**src/rtl/hazard_stall_controller_pkg.sv**
```systemverilog
// Shared constants for the pipeline hazard/stall sequencer.
package hazard_stall_controller_pkg;

    // Architectural register index width (r0..r15).
    localparam int REG_W = 4;

    // Sequencer state encoding, visible on the state output.
    typedef enum logic [1:0] {
        ST_RUN      = 2'd0,
        ST_LD_STALL = 2'd1,
        ST_MEM_WAIT = 2'd2
    } state_t;

endpackage

```
**src/rtl/hazard_stall_controller_if.sv**
```systemverilog
// Pipeline-side signal bundle of the hazard/stall sequencer.
interface hazard_stall_controller_if
    import hazard_stall_controller_pkg::*;
#(
    parameter int CNT_W = 16
);
    logic             fwd_en_cfg;
    logic             id_valid;
    logic [REG_W-1:0] id_src1;
    logic [REG_W-1:0] id_src2;
    logic             id_two_src;
    logic             exe_wb_en;
    logic [REG_W-1:0] exe_dest;
    logic             exe_mem_r_en;
    logic             mem_wb_en;
    logic [REG_W-1:0] mem_dest;
    logic             mem_req;
    logic             mem_ready;
    logic             branch_taken;
    logic             stat_clr;

    logic             freeze_if;
    logic             freeze_id;
    logic             bubble_exe;
    logic             freeze_back;
    logic             flush;
    logic             fwd_active;
    logic [1:0]       state;
    logic [CNT_W-1:0] stall_count;
    logic             mem_timeout;

    // Pipeline / environment side.
    modport master (
        output fwd_en_cfg, id_valid, id_src1, id_src2, id_two_src,
               exe_wb_en, exe_dest, exe_mem_r_en, mem_wb_en, mem_dest,
               mem_req, mem_ready, branch_taken, stat_clr,
        input  freeze_if, freeze_id, bubble_exe, freeze_back, flush,
               fwd_active, state, stall_count, mem_timeout
    );

    // Sequencer side.
    modport slave (
        input  fwd_en_cfg, id_valid, id_src1, id_src2, id_two_src,
               exe_wb_en, exe_dest, exe_mem_r_en, mem_wb_en, mem_dest,
               mem_req, mem_ready, branch_taken, stat_clr,
        output freeze_if, freeze_id, bubble_exe, freeze_back, flush,
               fwd_active, state, stall_count, mem_timeout
    );

endinterface

```
**src/rtl/hazard_stall_controller_hazard_detect.sv**
```systemverilog
// Combinational RAW hazard compare for the instruction in ID.
module hazard_detect
    import hazard_stall_controller_pkg::*;
(
    input  logic             id_valid,
    input  logic [REG_W-1:0] id_src1,
    input  logic [REG_W-1:0] id_src2,
    input  logic             id_two_src,
    input  logic             exe_wb_en,
    input  logic [REG_W-1:0] exe_dest,
    input  logic             exe_mem_r_en,
    input  logic             mem_wb_en,
    input  logic [REG_W-1:0] mem_dest,
    output logic             hz_fwd,
    output logic             hz_nofwd
);
    logic s1_exe, s1_mem, s2_exe, s2_mem;

    // r15 is compared like any other register, no special case.
    assign s1_exe = exe_wb_en & (id_src1 == exe_dest);
    assign s1_mem = mem_wb_en & (id_src1 == mem_dest);
    assign s2_exe = id_two_src & exe_wb_en & (id_src2 == exe_dest);
    assign s2_mem = id_two_src & mem_wb_en & (id_src2 == mem_dest);

    // Without forwarding any in-flight producer blocks the reader.
    assign hz_nofwd = id_valid & (s1_exe | s1_mem | s2_exe | s2_mem);
    // With forwarding only a load still in EXE cannot be bypassed.
    assign hz_fwd   = id_valid & exe_mem_r_en & (s1_exe | s2_exe);

endmodule

```
**src/rtl/hazard_stall_controller.sv**
```systemverilog
// Pipeline sequencer: freeze/bubble/flush control, forwarding-mode latch,
// memory-wait timeout and saturating stall statistics.
module hazard_stall_controller
    import hazard_stall_controller_pkg::*;
#(
    parameter int CNT_W       = 16,
    parameter int MEM_TIMEOUT = 255
)(
    input  logic                     clk,
    input  logic                     rst,
    hazard_stall_controller_if.slave bus
);
    localparam int WAIT_W = $clog2(MEM_TIMEOUT + 1);

    state_t             state_q, state_d;
    logic               fwd_q;
    logic [WAIT_W-1:0]  wait_q;
    logic               tmo_q;
    logic [CNT_W-1:0]   cnt_q;

    logic hz_fwd, hz_nofwd, hz, mem_stall, idle;
    logic freeze_if, freeze_id, bubble_exe, freeze_back, flush;

    hazard_detect u_hazard_detect (
        .id_valid     (bus.id_valid),
        .id_src1      (bus.id_src1),
        .id_src2      (bus.id_src2),
        .id_two_src   (bus.id_two_src),
        .exe_wb_en    (bus.exe_wb_en),
        .exe_dest     (bus.exe_dest),
        .exe_mem_r_en (bus.exe_mem_r_en),
        .mem_wb_en    (bus.mem_wb_en),
        .mem_dest     (bus.mem_dest),
        .hz_fwd       (hz_fwd),
        .hz_nofwd     (hz_nofwd)
    );

    // mem_ready releases the pipeline in the same cycle it arrives.
    assign mem_stall = bus.mem_req & ~bus.mem_ready;
    assign hz        = fwd_q ? hz_fwd : hz_nofwd;

    // Priority decode: memory wait, then taken branch, then RAW hazard.
    always_comb begin
        state_d     = ST_RUN;
        freeze_if   = 1'b0;
        freeze_id   = 1'b0;
        bubble_exe  = 1'b0;
        freeze_back = 1'b0;
        flush       = 1'b0;
        idle        = 1'b0;
        if (mem_stall) begin
            state_d     = ST_MEM_WAIT;
            freeze_if   = 1'b1;
            freeze_id   = 1'b1;
            freeze_back = 1'b1;
        end else if (bus.branch_taken) begin
            flush = 1'b1;
        end else if (hz) begin
            state_d    = ST_LD_STALL;
            freeze_if  = 1'b1;
            freeze_id  = 1'b1;
            bubble_exe = 1'b1;
        end else begin
            idle = 1'b1;
        end
        // Reset forces every control output low immediately.
        if (rst) begin
            freeze_if   = 1'b0;
            freeze_id   = 1'b0;
            bubble_exe  = 1'b0;
            freeze_back = 1'b0;
            flush       = 1'b0;
            idle        = 1'b0;
        end
    end

    // State register.
    always_ff @(posedge clk or posedge rst) begin
        if (rst) state_q <= ST_RUN;
        else     state_q <= state_d;
    end

    // Forwarding mode only changes on a clean RUN cycle so a stall in
    // progress keeps the hazard rule it started under.
    always_ff @(posedge clk or posedge rst) begin
        if (rst)       fwd_q <= 1'b0;
        else if (idle) fwd_q <= bus.fwd_en_cfg;
    end

    // Consecutive memory-wait counter and sticky timeout flag.
    always_ff @(posedge clk or posedge rst) begin
        if (rst) begin
            wait_q <= '0;
            tmo_q  <= 1'b0;
        end else begin
            if (!mem_stall)
                wait_q <= '0;
            else if (wait_q != WAIT_W'(MEM_TIMEOUT))
                wait_q <= wait_q + WAIT_W'(1);
            if (bus.stat_clr)
                tmo_q <= 1'b0;
            else if (mem_stall && wait_q >= WAIT_W'(MEM_TIMEOUT - 1))
                tmo_q <= 1'b1;
        end
    end

    // Saturating count of cycles with the front end frozen.
    always_ff @(posedge clk or posedge rst) begin
        if (rst)
            cnt_q <= '0;
        else if (bus.stat_clr)
            cnt_q <= '0;
        else if (freeze_if && cnt_q != {CNT_W{1'b1}})
            cnt_q <= cnt_q + CNT_W'(1);
    end

    assign bus.freeze_if   = freeze_if;
    assign bus.freeze_id   = freeze_id;
    assign bus.bubble_exe  = bubble_exe;
    assign bus.freeze_back = freeze_back;
    assign bus.flush       = flush;
    assign bus.fwd_active  = fwd_q;
    assign bus.state       = state_q;
    assign bus.stall_count = cnt_q;
    assign bus.mem_timeout = tmo_q;

endmodule

```
**src/flat_wrapper.sv**
```systemverilog
// flat-port wrapper written by rule: the top's interface ports become plain ports
module hazard_stall_controller_flat import hazard_stall_controller_pkg::*;
#(
    parameter int CNT_W       = 16,
    parameter int MEM_TIMEOUT = 255
)
  (clk, rst, bus_fwd_en_cfg, bus_id_valid, bus_id_src1, bus_id_src2, bus_id_two_src, bus_exe_wb_en, bus_exe_dest, bus_exe_mem_r_en, bus_mem_wb_en, bus_mem_dest, bus_mem_req, bus_mem_ready, bus_branch_taken, bus_stat_clr, bus_freeze_if, bus_freeze_id, bus_bubble_exe, bus_freeze_back, bus_flush, bus_fwd_active, bus_state, bus_stall_count, bus_mem_timeout);
  hazard_stall_controller_if #(.CNT_W(CNT_W)) bus_i ();
  input  logic clk;
  input  logic rst;
  input wire logic [$bits(bus_i.fwd_en_cfg)-1:0] bus_fwd_en_cfg;
  input wire logic [$bits(bus_i.id_valid)-1:0] bus_id_valid;
  input wire logic [$bits(bus_i.id_src1)-1:0] bus_id_src1;
  input wire logic [$bits(bus_i.id_src2)-1:0] bus_id_src2;
  input wire logic [$bits(bus_i.id_two_src)-1:0] bus_id_two_src;
  input wire logic [$bits(bus_i.exe_wb_en)-1:0] bus_exe_wb_en;
  input wire logic [$bits(bus_i.exe_dest)-1:0] bus_exe_dest;
  input wire logic [$bits(bus_i.exe_mem_r_en)-1:0] bus_exe_mem_r_en;
  input wire logic [$bits(bus_i.mem_wb_en)-1:0] bus_mem_wb_en;
  input wire logic [$bits(bus_i.mem_dest)-1:0] bus_mem_dest;
  input wire logic [$bits(bus_i.mem_req)-1:0] bus_mem_req;
  input wire logic [$bits(bus_i.mem_ready)-1:0] bus_mem_ready;
  input wire logic [$bits(bus_i.branch_taken)-1:0] bus_branch_taken;
  input wire logic [$bits(bus_i.stat_clr)-1:0] bus_stat_clr;
  output wire logic [$bits(bus_i.freeze_if)-1:0] bus_freeze_if;
  output wire logic [$bits(bus_i.freeze_id)-1:0] bus_freeze_id;
  output wire logic [$bits(bus_i.bubble_exe)-1:0] bus_bubble_exe;
  output wire logic [$bits(bus_i.freeze_back)-1:0] bus_freeze_back;
  output wire logic [$bits(bus_i.flush)-1:0] bus_flush;
  output wire logic [$bits(bus_i.fwd_active)-1:0] bus_fwd_active;
  output wire logic [$bits(bus_i.state)-1:0] bus_state;
  output wire logic [$bits(bus_i.stall_count)-1:0] bus_stall_count;
  output wire logic [$bits(bus_i.mem_timeout)-1:0] bus_mem_timeout;
  assign bus_i.fwd_en_cfg = bus_fwd_en_cfg;
  assign bus_i.id_valid = bus_id_valid;
  assign bus_i.id_src1 = bus_id_src1;
  assign bus_i.id_src2 = bus_id_src2;
  assign bus_i.id_two_src = bus_id_two_src;
  assign bus_i.exe_wb_en = bus_exe_wb_en;
  assign bus_i.exe_dest = bus_exe_dest;
  assign bus_i.exe_mem_r_en = bus_exe_mem_r_en;
  assign bus_i.mem_wb_en = bus_mem_wb_en;
  assign bus_i.mem_dest = bus_mem_dest;
  assign bus_i.mem_req = bus_mem_req;
  assign bus_i.mem_ready = bus_mem_ready;
  assign bus_i.branch_taken = bus_branch_taken;
  assign bus_i.stat_clr = bus_stat_clr;
  assign bus_freeze_if = bus_i.freeze_if;
  assign bus_freeze_id = bus_i.freeze_id;
  assign bus_bubble_exe = bus_i.bubble_exe;
  assign bus_freeze_back = bus_i.freeze_back;
  assign bus_flush = bus_i.flush;
  assign bus_fwd_active = bus_i.fwd_active;
  assign bus_state = bus_i.state;
  assign bus_stall_count = bus_i.stall_count;
  assign bus_mem_timeout = bus_i.mem_timeout;
  hazard_stall_controller #(.CNT_W(CNT_W), .MEM_TIMEOUT(MEM_TIMEOUT)) u_core (.clk(clk), .rst(rst), .bus(bus_i));
endmodule
```
**config.mk**
```make
export PLATFORM = asap7
export DESIGN_NAME = hazard_stall_controller_flat
export DESIGN_NICKNAME = d
export VERILOG_FILES = /design/src/rtl/hazard_stall_controller_pkg.sv /design/src/rtl/hazard_stall_controller_if.sv /design/src/rtl/hazard_stall_controller_hazard_detect.sv /design/src/rtl/hazard_stall_controller.sv /design/src/flat_wrapper.sv
export SDC_FILE = /design/constraint.sdc
export NUM_CORES = 1
export LEC_CHECK = 0
export BUFFER_PORTS_ARGS = -buffer_cell BUFx2_ASAP7_75t_R
export CAP_MARGIN = 0
export CELL_PAD_IN_SITES_DETAIL_PLACEMENT = 1
export CELL_PAD_IN_SITES_GLOBAL_PLACEMENT = 2
export CORE_ASPECT_RATIO = 1.75
export CORE_MARGIN = 1.5
export CORE_UTILIZATION = 37
export CORNER = BC
export DETAILED_ROUTE_END_ITERATION = 7
export PLACE_DENSITY_LB_ADDON = 0.1
export SETUP_SLACK_MARGIN = 2.0
export SYNTH_ARGS = -nofsm -noshare
export SYNTH_HDL_FRONTEND = slang
export SYNTH_SLANG_ARGS = --single-unit
```
**constraint.sdc**
```tcl
# times in ps, capacitances in fF
create_clock -name clk -period 1110 [get_ports clk]
set_clock_uncertainty 20 [all_clocks]
set_input_delay 333 -clock clk [delete_from_list [all_inputs] [get_ports clk]]
set_output_delay 333 -clock clk [all_outputs]
set_load 2 [all_outputs]
```
-- Word-level counts from Yosys, hierarchy flattened
Index checks and enable logic that the tools add are counted.
- $add $sub $neg: 2
- $mul: 0
- divide/modulo/power cells: 0
- $lt $le $gt $ge: 1
- equality and inequality tests: 7
- shifts and indexed selects: 0
- mux-type cells: 25
- bitwise operators: 15
- reduce and logical (&&, ||, !) cells: 4
- operators by type and width (operator ; number):
    2-to-1 mux 16 bit ; 2
    2-to-1 mux 1 bit ; 19
    adder 16 x 1 -> 16 bit, second input constant ; 1
    equality test 4 bit ; 4
    2-to-1 mux 8 bit ; 2
    inequality test 16 bit, second input constant ; 1
    bitwise AND 1 bit ; 10
    adder 8 x 1 -> 8 bit, second input constant ; 1
    greater-or-equal comparator 8 bit, second input constant ; 1
    inequality test 8 bit, second input constant ; 1
    2-to-1 mux 2 bit ; 2
    OR 1 bit ; 4
    nonzero test 2 bit ; 2
    logical AND 1 bit ; 2
    inequality test 2 bit, second input constant ; 1
    inverter 1 bit ; 1
- register bits after elaboration: 28
- bits in latches: 0
- memory bits (writable): 0
- memory bits (read-only): 0
- input port bits: 28
- output and inout bits: 25
- word-level logic and storage cells: 59
- memories: 0

-- Longest topological paths before layout
Gate-level depths: netlist of the first run.
- depth in word-level cells: 14
- depth in mapped cells: 10
- mapped depth without buffers: 7

-- Hierarchy
From an unflattened synthesis of the first run, not the netlist that was laid out.
- cells, all modules: 210
- area total of the unflattened synthesis: 28.096 sq um
- modules (own cells, without submodules) (module ; instances ; cells each ; area each (sq um) ; sequential area each (sq um)):
    hazard_stall_controller ; 1 ; 181 ; 24.334 ; 10.614
    hazard_detect ; 1 ; 29 ; 3.762 ; 0.000

-- Worst setup path before layout of the first run
OpenSTA, ideal clock, no wires.
- path type: input -> output
- start point: in rst
- end point: out bus_freeze_if
- arrival time: 508.7 ps
- required time: 757.0 ps
- setup slack: 248.3 ps
- stages: 6
- path buffers: 2
- path through: INVx1 AND3x1 BUFx2 NOR2x1 INVx1 BUFx2
- longest elaborated chain between the ends: 1
- RTL lines (what ; RTL line ; text):
    from (decl) ; flat_wrapper.sv:10 ; input logic rst;
    2-to-1 mux 1 bit ; -- ;
    to (decl) ; flat_wrapper.sv:25 ; output wire logic [$bits(bus_i.freeze_if)-1:0] bus_freeze_if;
No other way between the ends.

-- Final worst setup path of the first run
- start point: in bus_id_src1[0]
- end point: out bus_freeze_id
- longest elaborated chain between the ends: 11
- elaborated cells on any way between the ends: 15
- those cells by class: 2 x eq/ne; 5 x mux; 8 x bitwise
- RTL lines (what ; RTL line ; text):
    from (decl) ; flat_wrapper.sv:13 ; input wire logic [$bits(bus_i.id_src1)-1:0] bus_id_src1;
    equality test 4 bit (on tied branches) ; hazard_stall_controller_hazard_detect.sv:20, hazard_stall_controller_hazard_detect.sv:21 ;
    bitwise AND 1 bit (on tied branches) ; hazard_stall_controller_hazard_detect.sv:20, hazard_stall_controller_hazard_detect.sv:21 ;
    OR 1 bit (3 in a row) ; hazard_stall_controller_hazard_detect.sv:26 ; assign hz_nofwd = id_valid & (s1_exe | s1_mem | s2_exe | s2_mem);
    bitwise AND 1 bit ; hazard_stall_controller_hazard_detect.sv:26 ;
    2-to-1 mux 1 bit * ; hazard_stall_controller.sv:40 ; assign hz = fwd_q ? hz_fwd : hz_nofwd;
    2-to-1 mux 1 bit * ; hazard_stall_controller.sv:58 ; end else if (hz) begin
    2-to-1 mux 1 bit * ; hazard_stall_controller.sv:56 ; end else if (bus.branch_taken) begin
    2-to-1 mux 1 bit * ; hazard_stall_controller.sv:51 ; if (mem_stall) begin
    2-to-1 mux 1 bit * ; hazard_stall_controller.sv:67 ; if (rst) begin
    to (decl) ; flat_wrapper.sv:26 ; output wire logic [$bits(bus_i.freeze_id)-1:0] bus_freeze_id;
Every way passes the cells marked *; elsewhere a longest branch is shown, timed or not.

==> summary.txt, run 1 <==
Outcome
  • Status: finished clean

GRT
  • Total grt overflow: 0
  • Largest net degree at the start of global routing: 30
  • GR Layer Usage M2: 9.11%
  • M3 usage: 13.2%
  • Number of global-route vias before repair: 2036
  • First-pass GRT wire length: 957 um
  • Busiest grt layer: M3
  • GR Util M4: 2.21%
  • Gr usage total: 5.61%

STA
  • Final setup viols: 0
  • Minimum clock period: 852 ps
  • Final TNS setup: 0 ps
  • Pins Over Slew Limit: 0
  • RSZ-0062 raised after global routing: no
  • Fmax achieved: 1170 MHz
  • Slew of the pin with the lowest slew margin: 77.0 ps
  • Fin crit share: 76.7%
  • Hold Vio Cnt, Final: 0
  • Slew HR: 75.9%

Critical path
  • Reg2reg start: u_core.bus.stall_count[0]
  • CP Data Required Time: 757 ps
  • Cell depth of the worst flop-to-flop path: 7
  • CP Capture Point: bus_freeze_id
  • WP data arrival: 499 ps
  • Critical R2R Capture: u_core.bus.stall_count[0]
  • R2R setup slack: 783 ps
  • Worst Setup SP: bus_id_src1[0]
  • CP startpoint kind: input pin
  • Crit Path Max Fanout: 9
  • CP Class: in -> out
  • Crit end category: output pin

Place
  • Port bufs: 52
  • Placer Congestion: 0.531
  • Dpl hpwl: 487 um
  • Post-DP Area: 33.0 sq um
  • Cells after DPL: 346

CTS
  • Hold Buf Count CTS: 0
  • Clock root buffer: BUFx4
  • Clock latency on the worst-skew pair: 43 ps
  • Clock slew at reported path FFs: 22 ps
  • H-tree depth: 1
  • Cts repair resizes: 0
  • Max Buffers Root-to-Sink: 2
  • # Post-CTS Setup Buffers: 0
  • Clock sink total: 28
  • CTS Buf Count: 3
  • CTS tree: done

Synth
  • Unique masters post-synth: 28
  • Sequential share of the synthesized area: 40.2%
  • Syn. warnings: 1
  • Post-Synthesis Cells: 193
  • Mean Syn Cell Area: 0.137 sq um
  • Yosys reg bits: 28
  • Mapped Area: 26.4 sq um

Floorplanning
  • Starting Density: 38.3%
  • # rows: 40
  • Die height: 14.2 um
  • I/O Pins: 53
  • Die X: 9.38 um
  • Die footprint: 133 sq um
  • Core Area: 68.8 sq um

Flow run
  • Max Cap Violations: 0

Layout
  • Area grow syn2layout: 26.5%
  • Most common cell after layout, fill and taps aside: BUFx2
  • Design area: 33.4 sq um
  • Layout Nets: 299
  • Final std cells w/o fill: 350
  • Fillers: 514
  • Layout cell share with drive strength beyond 1: 39.3%
  • Fin util: 48.5%
  • ANT cells: 0
  • Most frequent cells in the layout: BUFx2, INVx1, DFFASRHQNx1, TIEHIx1, XNOR2x2

Routing
  • Starting DRC count in detailed routing: 21
  • DRC Markers: 0
  • Vias: 1944
  • Wire per inst: 1.67 um
  • Routed vias/inst: 5.55
  • Routed Antenna Nets: 0
  • DRT Pass-1 Iters: 4
  • Final wirelength: 583 um

Min path
  • Tightest Hold Check Type: reg -> reg

Power and ir drop
  • Maximum vdd drop: 0.603 mV
  • P per Cell Area: 1690 nW/um^2
  • Leakage Power: 0.0165 uW
[worst min path at each step]
| stage | start | endpoint | slack [ps] | cells past startpoint |
|---|---|---|---|---|
| 6_report | u_core.wait_q[7] | u_core.wait_q[7] | 21 | 1 |
| 5_1_grt | u_core.wait_q[7] | u_core.wait_q[7] | 22 | 1 |
| 4_1_cts | u_core.wait_q[7] | u_core.wait_q[7] | 21 | 1 |
| 3_5_place_dp | u_core.wait_q[7] | u_core.wait_q[7] | 21 | 1 |
| 3_3_place_gp | u_core.wait_q[7] | u_core.wait_q[7] | 20 | 1 |
| 2_1_floorplan | u_core.wait_q[7] | u_core.wait_q[7] | 18 | 1 |
[metal layers]
layer / wire length (um) / vias up
M1: - / 767
M2: 171 / 1029
M3: 318 / 110
M4: 51 / 38
M5: 41 / 0
M6: 0 / 0
M7: 0 / -
[registers in the layout (all words and copies together) (netlist names)]
| name | cells |
|---|---|
| u_core.bus.mem_timeout | 1 |
| u_core.wait_q | 8 |
| u_core.bus.state | 2 |
| u_core.bus.stall_count | 16 |
| u_core.bus.fwd_active | 1 |
[critical path, cell delays in order]
cell and delay [ps]:
BUFx2 13, XNOR2x2 21, AND5x1 30, AO31x2 20, OA211x2 23, NOR2x1 24, INVx1 15, BUFx2 18
[cells by family (layout without fill, tap and decap cells)]
logic type / after synthesis / after routing / synth area share (%)
compound gates: 33 / 33 / 14.4
other cells: 1 / 28 / 0.166
fa+ha+maj: 1 / 1 / 0.497
simple gates: 69 / 69 / 24.4
flops: 28 / 28 / 40.2
buf+inv: 42 / 92 / 8.78
xor+xnor: 19 / 19 / 11.5
[report_power, final]
group	internal (uW)	switching, uW	leakage [uW]	total, uW
logic	7.20	7.03	0.0134	14.2
registers	22.2	0.670	0.00283	22.8
clock network	7.08	12.3	0.000277	19.4
[final cells by class]
| type | count | area [sq um] | area share [%] |
|---|---|---|---|
| well taps | 80 | 2.33 | 6.99 |
| clock buffers | 3 | 0.306 | 0.917 |
| flip-flops and latches | 28 | 10.6 | 31.8 |
| repair buffers | 53 | 3.88 | 11.6 |
| clock inverters | 1 | 0.0729 | 0.218 |
| multi-input cells | 122 | 13.4 | 40.2 |
| inverters | 35 | 1.53 | 4.59 |
| tie cells | 28 | 1.22 | 3.67 |
[through the flow]
stage	worst slack (ps)	hold WS (ps)	power [uW]
6_report	258	20.5	56.4
5_1_grt	252	22.4	58.9
4_1_cts	258	21.2	57.1
3_5_place_dp	258	21.0	38.0
3_3_place_gp	260	20.2	38.0
2_1_floorplan	248	18.1	33.9
[synth_stat cells]
| cell type | count | area share (%) |
|---|---|---|
| AOI21x1 | 2 | 0.88 |
| AO21x1 | 10 | 3.3 |
| DFFASRHQNx1 | 28 | 40 |
| OAI21x1 | 3 | 1.3 |
| INVx1 | 35 | 5.8 |
| AND3x2 | 2 | 0.77 |
| OA21x2 | 7 | 2.7 |
| BUFx3 | 1 | 0.33 |
| OR2x2 | 4 | 1.3 |
| OA211x2 | 7 | 3.1 |
| TIEHIx1 | 1 | 0.17 |
| AND3x1 | 10 | 3.3 |
| BUFx12f | 1 | 0.99 |
| BUFx6f | 1 | 0.55 |
| AND4x1 | 4 | 1.5 |
| AOI211x1 | 2 | 1.3 |
| OR3x1 | 7 | 2.3 |
| OR4x1 | 5 | 1.9 |
| XNOR2x2 | 17 | 10 |
| NOR2x1 | 15 | 5.0 |
| MAJx2 | 1 | 0.50 |
| XOR2x2 | 2 | 1.2 |
| OR5x1 | 6 | 2.7 |
| AND5x1 | 2 | 0.88 |
| AO31x2 | 2 | 1.8 |
| NAND2x1 | 7 | 2.3 |
| BUFx2 | 4 | 1.1 |
| AND2x2 | 7 | 2.3 |
No activity file was read; power rests on OpenSTA's default activity.
==> run 2: changes to the inputs <==
--- a/config.mk
+++ b/config.mk
@@ -11,7 +11,7 @@
 export CELL_PAD_IN_SITES_GLOBAL_PLACEMENT = 2
 export CORE_ASPECT_RATIO = 1.75
 export CORE_MARGIN = 1.5
-export CORE_UTILIZATION = 37
+export CORE_UTILIZATION = 34
 export CORNER = BC
 export DETAILED_ROUTE_END_ITERATION = 7
 export PLACE_DENSITY_LB_ADDON = 0.1
==> constraint.sdc (replaced) <==
# times in ps, capacitances in fF
create_clock -name clk -period 860 [get_ports clk]
set_clock_uncertainty 20 [all_clocks]
set_input_delay 258 -clock clk [delete_from_list [all_inputs] [get_ports clk]]
set_output_delay 258 -clock clk [all_outputs]
set_load 2 [all_outputs]
==> summary.txt, run 2 (synthesized netlist as in run 1, its figures left out) <==
Critical path
  • CP Class: in -> out
  • Reg2reg start: u_core.bus.stall_count[0]
  • WP buf/inv: 3
  • Max stage delay on crit path: 31 ps
  • R2R setup slack: 531 ps
  • CP Data Required Time: 582 ps
  • Worst-path cell chain: BUFx2, XNOR2x2, AND5x1, AO31x2, OA211x2, NOR2x1, INVx1, BUFx2
  • Cell depth of the worst flop-to-flop path: 7
  • Crit path max-delay cell type: AND5x1
  • Crit Path Max Fanout: 9
  • Crit end category: output pin
  • Critical R2R Capture: u_core.bus.stall_count[3]
  • Delay-heaviest family, CP: simple AND/OR/NAND/NOR gates
  • CP startpoint kind: input pin
  • WP data arrival: 423 ps
  • Most used cell, CP: BUFx2

Floorplanning
  • Core Area: 75.3 sq um
  • I/O Pins: 53
  • # rows: 42
  • Die X: 9.66 um
  • Starting Density: 35.0%
  • Die footprint: 142 sq um
  • Die height: 14.7 um

Place
  • Port bufs: 52
  • Placer Congestion: 0.522
  • Dpl hpwl: 479 um
  • Post-DP Area: 33.1 sq um

Power and ir drop
  • Maximum vdd drop: 0.856 mV
  • P per Cell Area: 2160 nW/um^2
  • Leakage Power: 0.0165 uW

GRT
  • Largest net degree at the start of global routing: 30
  • Total grt overflow: 0
  • First-pass GRT wire length: 943 um
  • Gr usage total: 5.34%
  • Number of global-route vias before repair: 2026

CTS
  • H-tree depth: 1
  • Max Buffers Root-to-Sink: 2
  • CTS Buf Count: 3
  • # Post-CTS Setup Buffers: 0
  • Clock latency on the worst-skew pair: 42 ps
  • Clock sink total: 28
  • Cts repair resizes: 0
  • CTS tree: done
  • Clock root buffer: BUFx4
  • Hold Buf Count CTS: 0
  • Clock slew at reported path FFs: 21 ps

STA
  • RSZ-0062 raised after global routing: no
  • Hold Vio Cnt, Final: 0
  • Final TNS setup: 0 ps
  • Fin crit share: 81.5%
  • Slew of the pin with the lowest slew margin: 76.7 ps
  • Fmax achieved: 1430 MHz
  • Slew HR: 76.0%
  • Minimum clock period: 701 ps
  • Pins Over Slew Limit: 0
  • Final setup viols: 0

Min path
  • Min-delay src: u_core.wait_q[7]
  • WHS Endpoint: u_core.wait_q[7]
  • Tightest Hold Check Type: reg -> reg
  • Hold Crit Depth: 1

Layout
  • Layout cell share with drive strength beyond 1: 39.3%
  • Fin util: 44.5%
  • Design area: 33.5 sq um
  • Max reg flops: 16
  • Layout Nets: 299
  • Most frequent cells in the layout: BUFx2, INVx1, DFFASRHQNx1, TIEHIx1, XNOR2x2
  • Fillers: 543
  • Most common cell after layout, fill and taps aside: BUFx2
  • ANT cells: 0
  • Area grow syn2layout: 26.9%

Routing
  • Vias: 1913
  • Starting DRC count in detailed routing: 46
  • DRC Markers: 0
  • Routed Antenna Nets: 0
  • Wire per inst: 1.64 um
  • Final wirelength: 581 um
  • Routed vias/inst: 5.40
  • DRT Pass-1 Iters: 4

Outcome
  • Status: finished clean

Flow run
  • Max Cap Violations: 0
## run 2: cell counts in the layout (fill, tap and decap cells not counted)
Identical to the previous run, type by type.
## run 2: per-layer routing
layer	vias to the layer above	GRT usage (%)	routed length, um
M1	767	-	-
M2	1016	8.70	172
M3	92	11.8	315
M4	38	1.90	39
M5	0	3.49	54
M6	0	0	0
M7	-	0	0
## run 2: worst max-delay path by stage
stage / start / to / slack [ps] / depth (start not counted)
final: bus_mem_dest[2] / bus_freeze_id / 159 / 8
after global routing: bus_mem_dest[2] / bus_freeze_if / 155 / 8
after CTS: bus_id_src1[2] / bus_freeze_id / 159 / 8
after detailed placement: bus_id_src1[2] / bus_freeze_id / 159 / 8
after global placement: bus_id_src1[2] / bus_freeze_id / 161 / 8
after floorplan: rst / bus_freeze_if / 148 / 6
## run 2: area by class of cell
class	count	area [sq um]	share of cell area, %
clock inverters	1	0.0729	0.218
flip-flops and latches	28	10.6	31.7
tie cells	28	1.22	3.66
inverters	35	1.53	4.57
clock buffers	3	0.306	0.914
well taps	84	2.45	7.31
repair buffers	53	3.88	11.6
multi-input cells	122	13.4	40.1
## run 2: worst register-to-register path: stages (launching register included)
cell and delay (ps):
DFFASRHQNx1 58, OR5x1 45, OR5x1 53, OR5x1 44, OR2x2 21, OA21x2 29
NAND2x1 26, AND3x2 23
## run 2: report_power, final
| part | internal, uW | switching (uW) | leakage [uW] | total [uW] |
|---|---|---|---|---|
| Combinational | 9.30 | 9.06 | 0.0134 | 18.4 |
| Clock | 9.12 | 15.4 | 0.000277 | 24.5 |
| Sequential | 28.6 | 0.878 | 0.00283 | 29.5 |
| Total | 47.0 | 25.4 | 0.0165 | 72.4 |
## run 2: per-stage QoR
stage / std cells / hold WS, ps / power [uW] / worst slack [ps]
floorplan: 220 / 18.1 / 43.7 / 148
global placement: 350 / 20.1 / 49.1 / 161
detailed placement: 350 / 20.4 / 49.1 / 159
CTS: 354 / 20.5 / 73.5 / 159
global route: 354 / 22.8 / 75.9 / 155
finish: 354 / 20.5 / 72.4 / 159
==> run 3: changes to the inputs <==
==> constraint.sdc (replaced) <==
# times in ps, capacitances in fF
create_clock -name clk -period 663 [get_ports clk]
set_clock_uncertainty 20 [all_clocks]
set_input_delay 198.9 -clock clk [delete_from_list [all_inputs] [get_ports clk]]
set_output_delay 198.9 -clock clk [all_outputs]
set_load 2 [all_outputs]
==> summary.txt, run 3 (synthesized netlist as in run 1, its figures left out) <==
Outcome
  • Status: finished clean

STA
  • Final setup viols: 0
  • Hold Vio Cnt, Final: 0
  • Minimum clock period: 583 ps
  • Slew HR: 76.1%
  • Fin crit share: 87.9%
  • Fmax achieved: 1720 MHz
  • Pins Over Slew Limit: 0
  • RSZ-0062 raised after global routing: no
  • Final TNS setup: 0 ps
  • Slew of the pin with the lowest slew margin: 76.6 ps

Critical path
  • CP Data Required Time: 444 ps
  • Crit path max-delay cell type: AND5x1
  • Crit Path Max Fanout: 9
  • CP startpoint kind: input pin
  • Worst-path cell chain: BUFx2, XNOR2x2, AND5x1, AO31x2, OA211x2, NOR2x1, INVx1, BUFx2
  • CP Class: in -> out
  • Max stage delay on crit path: 30 ps
  • WP data arrival: 364 ps
  • Crit end category: output pin
  • Most used cell, CP: BUFx2

Routing
  • DRT Pass-1 Iters: 2
  • Routed wl M3: 315 um
  • Starting DRC count in detailed routing: 40
  • DRC Markers: 0
  • Routed Antenna Nets: 0
  • M4 routed wirelength: 33 um
  • Vias: 1911
  • Final wirelength: 579 um
  • Routed vias/inst: 5.40
  • Sum of routed wire segments on M2: 177 um
  • Wire per inst: 1.64 um

GRT
  • Number of global-route vias before repair: 2060
  • Total grt overflow: 0
  • Gr usage total: 5.41%
  • First-pass GRT wire length: 965 um
  • Largest net degree at the start of global routing: 30

Layout
  • Area grow syn2layout: 26.9%
  • Layout Nets: 299
  • Layout cell share with drive strength beyond 1: 39.3%
  • Max reg flops: 16
  • Most common cell after layout, fill and taps aside: BUFx2
  • Most frequent cells in the layout: BUFx2, INVx1, DFFASRHQNx1, TIEHIx1, XNOR2x2
  • Final std cells w/o fill: 354
  • ANT cells: 0
  • Fin util: 44.5%

Power and ir drop
  • Internal: 61.0 uW
  • Maximum vdd drop: 1.09 mV
  • Clock power share: 34.3%
  • Leakage Power: 0.0165 uW
  • Psw: 33.3 uW
  • Sequential Power Share: 40.5%
  • Comb pwr share: 25.2%
  • Sw Ratio: 35.3%
  • P per Cell Area: 2820 nW/um^2

Min path
  • Tightest Hold Check Type: reg -> reg

CTS
  • Clock root buffer: BUFx4
  • Cts repair resizes: 0
  • H-tree depth: 1
  • Max Buffers Root-to-Sink: 2
  • Clock sink total: 28
  • CTS tree: done
  • CTS Buf Count: 3
  • Clock latency on the worst-skew pair: 42 ps
  • # Post-CTS Setup Buffers: 0
  • Clock slew at reported path FFs: 23 ps
  • Hold Buf Count CTS: 0

Place
  • Cells after DPL: 350
  • Placer Congestion: 0.522
  • Port bufs: 52
  • Dpl hpwl: 477 um

Floorplanning
  • Starting Density: 35.0%
  • Die X: 9.66 um
  • Die footprint: 142 sq um
  • Die height: 14.7 um
  • I/O Pins: 53
  • # rows: 42
  • Core Area: 75.3 sq um

Flow run
  • Max Cap Violations: 0
run 3: cell counts in the layout (fill, tap and decap cells not counted):
Identical to the previous run, type by type.
run 3: worst max-delay path, delay by kind of cell:
family	cells	cell delay (ps)
compound gates	2	43
simple gates	2	54
xor+xnor	1	20
buf+inv	3	46
run 3: cell type report:
class	count	area [sq um]
Fill cell	520	41.8
Multi-Input combinational cell	122	13.4
Sequential cell	28	10.6
Timing Repair Buffer	53	3.88
Tap cell	84	2.45
Inverter	35	1.53
Tie cell	28	1.22
Clock buffer	3	0.306
Clock inverter	1	0.0729
run 3: power by group through the flow:
stage	combinational [uW]	clock, uW	sequential (uW)
floorplan	17.4	0	39.3
CTS	24.2	33.4	38.3
global placement	24.1	0	39.5
finish	23.8	32.3	38.2
global route	25.3	35.3	38.4
detailed placement	24.2	0	39.5
run 3: routing by layer:
layer	vias up	global-route usage, %	share of wire [%]
M5	0	3.40	9.0
M6	0	0	0
M4	38	1.75	5.7
M3	70	12.2	54
M7	-	0	0
M2	1036	8.76	31
M1	767	-	-
run 3: through the flow:
| step | total power, uW | hold slack, ps | setup slack (ps) | cell area, sq um |
|---|---|---|---|---|
| after floorplan | 56.7 | 18.1 | 69.5 | 27.6 |
| after global placement | 63.6 | 20.2 | 81.8 | 33.1 |
| after detailed placement | 63.6 | 20.1 | 79.6 | 33.1 |
| after CTS | 95.9 | 20.3 | 79.5 | 33.5 |
| after global routing | 98.9 | 21.2 | 73.8 | 33.5 |
| final | 94.4 | 20.4 | 80.2 | 33.5 |
run 3: final timing paths:
| check | from | endpoint | slack [ps] | cells after the start |
|---|---|---|---|---|
| min reg2reg | u_core.wait_q[7] | u_core.wait_q[7] | 20 | 1 |
| max | bus_id_src1[2] | bus_freeze_id | 80 | 8 |
| max in group asynchronous | rst | u_core.bus.fwd_active | 441 | 3 |
| min in group asynchronous | rst | u_core.bus.stall_count[15] | 158 | 3 |
| min | u_core.wait_q[7] | u_core.wait_q[7] | 20 | 1 |
| max reg2reg | u_core.bus.stall_count[0] | u_core.bus.stall_count[0] | 337 | 7 |
